## src/rtl/instr_mem_pipelined.sv

```systemverilog
// Instruction memory for the MIPS datapath.
// After reset it zero-fills itself. It can then be loaded at run time through a streaming
// program port. Fetches use a req/ready handshake and return data after a fixed latency of
// 1 or 2 cycles. Misaligned and out-of-range fetches return a zero word and raise fault flags.
module instr_mem_pipelined #(
  parameter int ADDR_W     = 32,
  parameter int DATA_W     = 32,
  parameter int DEPTH      = 64,
  parameter int RD_LATENCY = 1
) (
  input  logic              clk,
  input  logic              reset,
  input  logic              fetch_req,
  input  logic [ADDR_W-1:0] fetch_addr,
  input  logic              fetch_stall,
  output logic              fetch_ready,
  output logic [DATA_W-1:0] instr_out,
  output logic              instr_valid,
  output logic              fault_misalign,
  output logic              fault_range,
  input  logic              prog_start,
  input  logic              prog_valid,
  input  logic [DATA_W-1:0] prog_wdata,
  input  logic              prog_last,
  output logic              prog_done,
  output logic              busy
);

  localparam int PTR_W = $clog2(DEPTH);
  localparam int IDX_W = ADDR_W - 2;
  localparam logic [PTR_W-1:0] LAST_PTR  = PTR_W'(DEPTH - 1);
  localparam logic [IDX_W-1:0] DEPTH_IDX = IDX_W'(DEPTH);

  typedef enum logic [1:0] {CLEAR, IDLE, PROG} state_e;

  state_e            state_q;
  logic [PTR_W-1:0]  wrPtr_q;
  logic              progDone_q;
  logic [DATA_W-1:0] mem [DEPTH];

  logic              memWe_d;
  logic [DATA_W-1:0] memWdata_d;

  logic              fetchAccept;
  logic [IDX_W-1:0]  fetchIdx;
  logic              fetchMis;
  logic              fetchRng;
  logic [DATA_W-1:0] fetchData;

  logic              pipeValid;
  logic [DATA_W-1:0] pipeData;
  logic              pipeMis;
  logic              pipeRng;

  logic [DATA_W-1:0] instrOut_q;
  logic              instrValid_q;
  logic              faultMis_q;
  logic              faultRng_q;

  // Sequence the memory through clear, idle and program phases.
  // In these phases the write pointer is advanced and the done pulse is raised.
  always_ff @(posedge clk) begin
    if (reset) begin
      state_q    <= CLEAR;
      wrPtr_q    <= '0;
      progDone_q <= 1'b0;
    end else begin
      progDone_q <= 1'b0;
      case (state_q)
        CLEAR: begin
          wrPtr_q <= wrPtr_q + 1'b1;
          if (wrPtr_q == LAST_PTR) begin
            state_q <= IDLE;
            wrPtr_q <= '0;
          end
        end
        IDLE: begin
          if (prog_start) begin
            state_q <= PROG;
            wrPtr_q <= '0;
          end
        end
        PROG: begin
          if (prog_valid) begin
            wrPtr_q <= wrPtr_q + 1'b1;
            if (prog_last || (wrPtr_q == LAST_PTR)) begin
              state_q    <= IDLE;
              progDone_q <= 1'b1;
            end
          end
        end
        default: state_q <= CLEAR;
      endcase
    end
  end

  // Select what, if anything, is written at the write pointer this cycle.
  always_comb begin
    memWe_d    = 1'b0;
    memWdata_d = '0;
    if (!reset) begin
      if (state_q == CLEAR) begin
        memWe_d = 1'b1;
      end else if ((state_q == PROG) && prog_valid) begin
        memWe_d    = 1'b1;
        memWdata_d = prog_wdata;
      end
    end
  end

  // The storage array has no reset; the clear phase zero-fills it instead.
  always_ff @(posedge clk) begin
    if (memWe_d) begin
      mem[wrPtr_q] <= memWdata_d;
    end
  end

  assign fetch_ready = ~reset & (state_q == IDLE) & ~fetch_stall & ~prog_start;
  assign fetchAccept = fetch_req & fetch_ready;
  assign fetchIdx    = fetch_addr[ADDR_W-1:2];
  assign fetchMis    = |fetch_addr[1:0];
  assign fetchRng    = fetchIdx >= DEPTH_IDX;

  // Faulted fetches never touch the array and return a zero word.
  always_comb begin
    fetchData = '0;
    if (!fetchMis && !fetchRng) begin
      fetchData = mem[fetchIdx[PTR_W-1:0]];
    end
  end

  generate
    if (RD_LATENCY == 2) begin : gLat2
      logic              s1Valid_q;
      logic [DATA_W-1:0] s1Data_q;
      logic              s1Mis_q;
      logic              s1Rng_q;

      // Extra stage for the two-cycle configuration; it freezes together with the outputs.
      always_ff @(posedge clk) begin
        if (reset) begin
          s1Valid_q <= 1'b0;
          s1Data_q  <= '0;
          s1Mis_q   <= 1'b0;
          s1Rng_q   <= 1'b0;
        end else if (!fetch_stall) begin
          s1Valid_q <= fetchAccept;
          s1Data_q  <= fetchData;
          s1Mis_q   <= fetchMis;
          s1Rng_q   <= fetchRng;
        end
      end

      assign pipeValid = s1Valid_q;
      assign pipeData  = s1Data_q;
      assign pipeMis   = s1Mis_q;
      assign pipeRng   = s1Rng_q;
    end else begin : gLat1
      assign pipeValid = fetchAccept;
      assign pipeData  = fetchData;
      assign pipeMis   = fetchMis;
      assign pipeRng   = fetchRng;
    end
  endgenerate

  // Output stage: it presents a completing fetch for one cycle. Between fetches, instr_out
  // keeps its last word. All outputs freeze while stalled.
  always_ff @(posedge clk) begin
    if (reset) begin
      instrOut_q   <= '0;
      instrValid_q <= 1'b0;
      faultMis_q   <= 1'b0;
      faultRng_q   <= 1'b0;
    end else if (!fetch_stall) begin
      instrValid_q <= pipeValid;
      faultMis_q   <= pipeValid & pipeMis;
      faultRng_q   <= pipeValid & pipeRng;
      if (pipeValid) begin
        instrOut_q <= pipeData;
      end
    end
  end

  assign instr_out      = instrOut_q;
  assign instr_valid    = instrValid_q;
  assign fault_misalign = faultMis_q;
  assign fault_range    = faultRng_q;
  assign prog_done      = progDone_q;
  assign busy           = (state_q != IDLE);

endmodule
```

## config.mk

```make
export PLATFORM = ihp-sg13g2
export DESIGN_NAME = instr_mem_pipelined
export DESIGN_NICKNAME = d
export VERILOG_FILES = /design/src/rtl/instr_mem_pipelined.sv
export SDC_FILE = /design/constraint.sdc
export NUM_CORES = 2
export LEC_CHECK = 0
export ABC_AREA = 1
export ABC_CLOCK_PERIOD_IN_PS = 1800
export BUFFER_PORTS_ARGS = -buffer_cell sg13g2_buf_2
export CAP_MARGIN = 25
export CORE_MARGIN = 18
export CORE_UTILIZATION = 59
export DETAILED_ROUTE_END_ITERATION = 8
export HOLD_SLACK_MARGIN = 0.02
export PLACE_DENSITY = 0.88
export SYNTH_ARGS = -nofsm -noshare
export SYNTH_HDL_FRONTEND = slang
export SYNTH_SLANG_ARGS = --single-unit
```

## constraint.sdc

```tcl
create_clock -name clk -period 1.8 [get_ports clk]
set_input_delay 0 -clock clk [delete_from_list [all_inputs] [get_ports clk]]
set_output_delay 0 -clock clk [all_outputs]
set_load 0.05 [all_outputs]
```

======== Word-level counts from Yosys, hierarchy flattened ========
Memories as Yosys holds them, arrays and structs flattened.
Cells that the tools add are included.
storage, ports and cells
  register bits after elaboration ......... 44
  bits in latches ......................... 0
  memory bits (writable) .................. 2048
  bits in read-only memories .............. 0
  input port bits ......................... 71
  output and inout bits ................... 38
  word-level logic and storage cells ...... 60
  memories ................................ 1
operators by class
  add/subtract/negate cells ............... 1
  multiply operators ...................... 0
  div/mod/pow operators ................... 0
  order comparisons ....................... 1
  equal/unequal tests ..................... 8
  shifts and indexed selects .............. 0
  mux-type cells .......................... 19
  bitwise operators ....................... 11
  reduce and logical (&&, ||, !) cells .... 12
memories
  name  words  width  read ports  clocked after Yosys merged registers in  wr ports  RTL line  text
  mem   64     32     1           0                                        1         39        logic [DATA_W-1:0] mem [DEPTH];
operators by type and width
  cell                                                                     number
  32-bit 2-to-1 mux                                                        4
  30-bit by 7-bit >= comparator with 1-bit output, second input constant   1
  6-bit 2-to-1 mux                                                         3
  6-bit case mux with 3 select lines                                       1
  2-bit 2-to-1 mux                                                         4
  2-bit inequality test, second input constant                             4
  6-bit by 1-bit adder with 6-bit output, second input constant            1
  1-bit AND                                                                6
  6-bit == test, second input constant                                     1
  1-bit 2-to-1 mux                                                         6
  2-bit case mux with 3 select lines                                       1
  1-bit NOT                                                                5
  4-bit AND reduction                                                      1
  3-bit AND reduction                                                      1
  3-bit nonzero test                                                       1
  3-bit OR reduction                                                       1
  2-bit by 1-bit == test with 1-bit output, second input constant          1
  2-bit == test, second input constant                                     1
  1-bit logical AND                                                        2
  1-bit logical NOT                                                        2
  2-bit logical NOT                                                        1
  2-bit by 1-bit inequality test with 1-bit output, second input constant  1
  2-bit AND reduction                                                      1
  2-bit OR reduction                                                       1
  1-bit logical OR                                                         1

======== Logic depth before layout (Yosys ltp) ========
  depth after elaboration ................. 7
  mapped depth ............................ 15

======== Worst setup path before layout ========
OpenSTA, ideal clock, no wires.
  path kind ............................... register to register
  start ................................... register state_q[0]
  end ..................................... register instrOut_q[12], in the netlist instr_out[12]
  arrival time ............................ 1.382 ns
  path slack .............................. 0.292 ns
  cell stages (with the launch flop) ...... 15
  clock period less this slack ............ 1.508 ns
  cell sequence ........................... dfrbpq_1 > buf_8 > inv_8 > nor2_2 > inv_4 > nor2_2 > nand2_2 > nor2_2 > nand2_2 > buf_8 > nor3_2 > buf_8 > buf_16 > nand3_1 > a21oi_2
on the way
  cells in the longest elaborated chain, start to end .. 6
RTL lines
  what                                      RTL line  text
  start: declaration                        36        state_e state_q;
  start signal: assignment                  64        state_q <= CLEAR;
  start signal: assignment                  73        state_q <= IDLE;
  start signal: assignment                  79        state_q <= PROG;
  2-bit by 1-bit == test with 1-bit output  118       assign fetch_ready = ~reset & (state_q == IDLE) & ~fetch_stall & ~prog_start;
  1-bit AND (3 in series)                   118
  net fetch_ready                           16        output logic fetch_ready,
  1-bit AND                                 119       assign fetchAccept = fetch_req & fetch_ready;
  2-bit AND reduction (no source line)      n/a
  end signal: assignment                    179       instrOut_q <= pipeData;
  end: declaration                          55        logic [DATA_W-1:0] instrOut_q;
The timed path passes the listed nets, and every way through them passes these cells.
A chain may end at the register's enable or synchronous reset.

======== Final worst setup path ========
  start ................................... input port fetch_addr[30]
  end ..................................... register instrOut_q[27], in the netlist instr_out[27]
on the way
  cells in the longest elaborated chain, start to end .. 4
RTL lines
  what                                             RTL line  text
  start: declaration                               14        input logic [ADDR_W-1:0] fetch_addr,
  30-bit by 7-bit >= comparator with 1-bit output  122       assign fetchRng = fetchIdx >= DEPTH_IDX;
  1-bit logical NOT                                127       if (!fetchMis && !fetchRng) begin
  1-bit logical AND                                127
  32-bit 2-to-1 mux                                127
Every way passes these cells.

==> metrics.json <==
{
  "floorplan": {
    "fp.dieArea_um2": 370000,
    "die_width_um": 609,
    "num_tap_cells": 0,
    "ios": 109,
    "initial_utilization_pct": 59.2,
    "coreArea_um2": 327000,
    "placementRows": 151,
    "die_h_um": 609
  },
  "route": {
    "wl_um": 535000,
    "wl_metal2_um": 232000,
    "detail_route.wl_per_cell_um": 34.3,
    "metal3RoutedLength_um": 213000,
    "detailroute.via_count": 104000,
    "drt-pass1-iter-count": 6,
    "metal4_wirelength_um": 87100,
    "drt_drc_violations_left": 0,
    "route.detailed.vias_per_inst": 6.64,
    "dr.first_iter.drc_count": 11200,
    "top_layer": "Metal5",
    "antenna_violating_nets_post_route": 0
  },
  "layout": {
    "utilization_pct": 70.8,
    "final_layout_size_suffix_gt1_share_pct": 9.65,
    "most-common-layout-cells": "3291 x sg13g2_nand2_1, 2319 x sg13g2_o21ai_1, 2092 x sg13g2_tiehi",
    "finalInstanceArea_um2": 231000,
    "layout_commonest_cell": "sg13g2_nand2_1",
    "finish.net_count": 15600,
    "synthToLayoutAreaGrowth_pct": 19.5
  },
  "grt": {
    "grt_max_degree": 17,
    "grt_first_pass_wirelength_um": 777000,
    "antenna_found_initial": 2,
    "global_route.usage.total_pct": 18.0,
    "via_count_of_the_first_global_routing_pass": 96000,
    "grt_overflow_total": 0
  },
  "power_and_ir_drop": {
    "power_per_cell_area_nw_per_um2": 496,
    "ir_worst_vdd_uv": 26000,
    "p_leak_nw": 7860,
    "total_power_mw": 115
  },
  "synth": {
    "synthesis.area_um2": 193000,
    "yosys-mux-area-fraction_pct": 0,
    "ys_warn_count": 1,
    "ys_seq_area_share_pct": 53.0,
    "dominant_combinational_cell_family_by_area_after_synthesis": "simple AND/OR/NAND/NOR gates",
    "synth_cells": 12000,
    "synth-xor-area-share_pct": 0,
    "synth_compound_gate_area_share_pct": 12.7,
    "ys_ff_latch": 2092,
    "yosysUniqueCellTypes": 31,
    "post_synth_and_or_nand_nor_area_fraction_pct": 23.1,
    "avgSynthCellArea_um2": 16.1
  },
  "timing": {
    "max_fanout_violation_count": 3,
    "fin_ws_ns": -0.0309,
    "grt_setup_unrepaired": "false",
    "final_max_slew_viol_count": 0,
    "fin_tns_setup_ns": -0.0421,
    "timing.final.setup_violations": 2,
    "tightestPinTransition_ns": 0.491,
    "fin_clk_skew_ns": 0.0253,
    "layout_worst_path_cycle_share_pct": 102,
    "max_fclk_mhz": 546,
    "time_the_worst_path_needs_with_i_o_delays_and_setup_ns": 1.83,
    "relSlewSlack_pct": 80.4,
    "finalHoldViolCount": 0
  },
  "clock_network": {
    "clockRootBuffer": "sg13g2_buf_16",
    "clk-insertion-delay-late_ns": 0.47,
    "tritoncts_num_sinks": 2092,
    "cts.path.max_buffers": 4,
    "path_clk_slew_ns": 0.03,
    "tritoncts": "built",
    "htreeDepth": 6,
    "cts_made_buffers": 343
  },
  "place": {
    "place.gp.congestion": 0.518,
    "io_buffer_count": 108,
    "dpl_cell_area_um2": 214000,
    "pre_cts_slack_ns": -0.562,
    "dpl.hpwl_um": 360000
  },
  "run_status": {
    "status": "complete, but fails checks",
    "violations_in_the_final_reports": "fanout limit, setup timing"
  },
  "critical_path": {
    "worst-r2r-cell-count": 13,
    "worstPathRequired_ns": 2.13,
    "crit_end_category": "flip-flop",
    "startpoint_type": "input port",
    "classification_of_the_worst_setup_path": "in -> reg",
    "worstPathMaxFanout": 8,
    "r2r-end": "mem[46][1]$_DFFE_PP_",
    "data_arrival_time_at_the_worst_slack_endpoint_ns": 2.16,
    "r2r-start": "state_q[0]$_SDFFE_PP0P_",
    "reg_to_reg_setup_timing_slack_ns": 0.03
  },
  "hold_path": {
    "hold_path_end": "instr_out[9]$_SDFFE_PP0P_",
    "timing.hold.worst_path_depth": 8,
    "worstHoldStart": "fetch_addr[29]",
    "worstHoldPathType": "in -> reg"
  },
  "run": {
    "maxCapViolCount": 0
  }
}
==> area by class of cell <==
| cell class | instances | area [µm²] |
|---|---|---|
| Clock inverter | 1 | 10.9 |
| Inverter | 464 | 2580 |
| Timing Repair Buffer | 2305 | 25100 |
| Tie cell | 2092 | 15200 |
| Antenna cell | 5 | 27.2 |
| Fill cell | 12800 | 95500 |
| Multi-Input combinational cell | 8274 | 69300 |
| Sequential cell | 2092 | 102000 |
| Clock buffer | 361 | 16400 |
==> metal layers <==
| layer | global-route usage, % | up-vias |
|---|---|---|
| Metal1 | - | 46300 |
| Metal2 | 42.7 | 47800 |
| Metal3 | 25.7 | 9167 |
| Metal4 | 5.37 | 377 |
| Metal5 | 0.162 | - |
==> report_power, final <==
group | switching, mW | total [mW] | internal, mW
clock | 15.1 | 44.2 | 29.2
combinational | 4.52 | 6.67 | 2.15
sequential | 0.150 | 63.6 | 63.5
total | 19.7 | 115 | 94.8
==> kinds of logic (layout without fill, tap and decap cells) <==
logic type	after synthesis	in the layout
other	1	2097
and+or+nand+nor	5571	5571
DFF	2092	2092
buffers and inverters	1640	3131
AOI/OAI and AO/OA	2703	2703
==> registers in the layout (all words and copies together), names as in the netlist <==
name            cells
state_q             2
mem              2048
fault_range         1
prog_done           1
instr_valid         1
instr_out          32
wrPtr_q             6
fault_misalign      1
==> cell usage after synthesis <==
cell type	count	share of area, %
sg13g2_a21o_1	4	0.026
sg13g2_a21oi_1	369	1.7
sg13g2_a21oi_2	8	0.060
sg13g2_a22oi_1	3	0.017
sg13g2_and2_1	3	0.014
sg13g2_buf_1	58	0.22
sg13g2_buf_16	2	0.047
sg13g2_buf_2	234	1.1
sg13g2_buf_4	477	3.6
sg13g2_buf_8	405	4.9
sg13g2_dfrbpq_1	2092	53
sg13g2_inv_1	449	1.3
sg13g2_inv_2	9	0.034
sg13g2_inv_4	5	0.028
sg13g2_inv_8	1	0.0094
sg13g2_nand2_1	3291	12
sg13g2_nand2_2	87	0.49
sg13g2_nand2b_1	436	2.0
sg13g2_nand3_1	1445	6.8
sg13g2_nand3b_1	48	0.32
sg13g2_nand4_1	2	0.011
sg13g2_nor2_1	170	0.64
sg13g2_nor2_2	10	0.056
sg13g2_nor2b_1	9	0.042
sg13g2_nor2b_2	2	0.013
sg13g2_nor3_1	55	0.26
sg13g2_nor3_2	6	0.051
sg13g2_nor4_1	6	0.034
sg13g2_o21ai_1	2319	11
sg13g2_or2_1	1	0.0047
sg13g2_tiehi	1	0.0038
==> worst max-delay path by stage <==
stage | cells after the start | startpoint | endpoint
floorplan | 14 | state_q[0]$_SDFFE_PP0P_ | instr_out[12]$_SDFFE_PP0P_
global placement | 13 | fetch_addr[4] | instr_out[20]$_SDFFE_PP0P_
detailed placement | 14 | fetch_addr[4] | instr_out[20]$_SDFFE_PP0P_
CTS | 11 | state_q[0]$_SDFFE_PP0P_ | instr_out[23]$_SDFFE_PP0P_
global route | 14 | fetch_addr[4] | instr_out[20]$_SDFFE_PP0P_
finish | 10 | fetch_addr[30] | instr_out[27]$_SDFFE_PP0P_
==> worst max-delay path, cell delays in order <==
cell and delay [ns]:
sg13g2_dlygate4sd3_1 0.38, sg13g2_buf_2 0.08, sg13g2_nor4_1 0.10, sg13g2_dlygate4sd3_1 0.41
sg13g2_nand4_1 0.43, sg13g2_nor3_2 0.20, sg13g2_buf_4 0.23, sg13g2_nand3_1 0.12
sg13g2_buf_4 0.10, sg13g2_a21oi_1 0.09
==> stage by stage <==
| stage | instances | hold WS, ns |
|---|---|---|
| CTS | 15600 | 0.0740 |
| floorplan | 14100 | 0.115 |
| finish | 15600 | 0.241 |
| global placement | 15200 | 0.257 |
| detailed placement | 15200 | 0.278 |
| global route | 15600 | 0.0962 |
==> what timing repair did <==
item                                    4_1_cts  5_1_grt
setup buffers                                 0        1
hold buffers                                 47        0
cloned                                        0        0
endpoints found under the setup margin       48       55
pin swaps                                     0        1
endpoints found under the hold margin      1764        0
resized for setup                             2        8
Power figures use the tool's default switching activity.
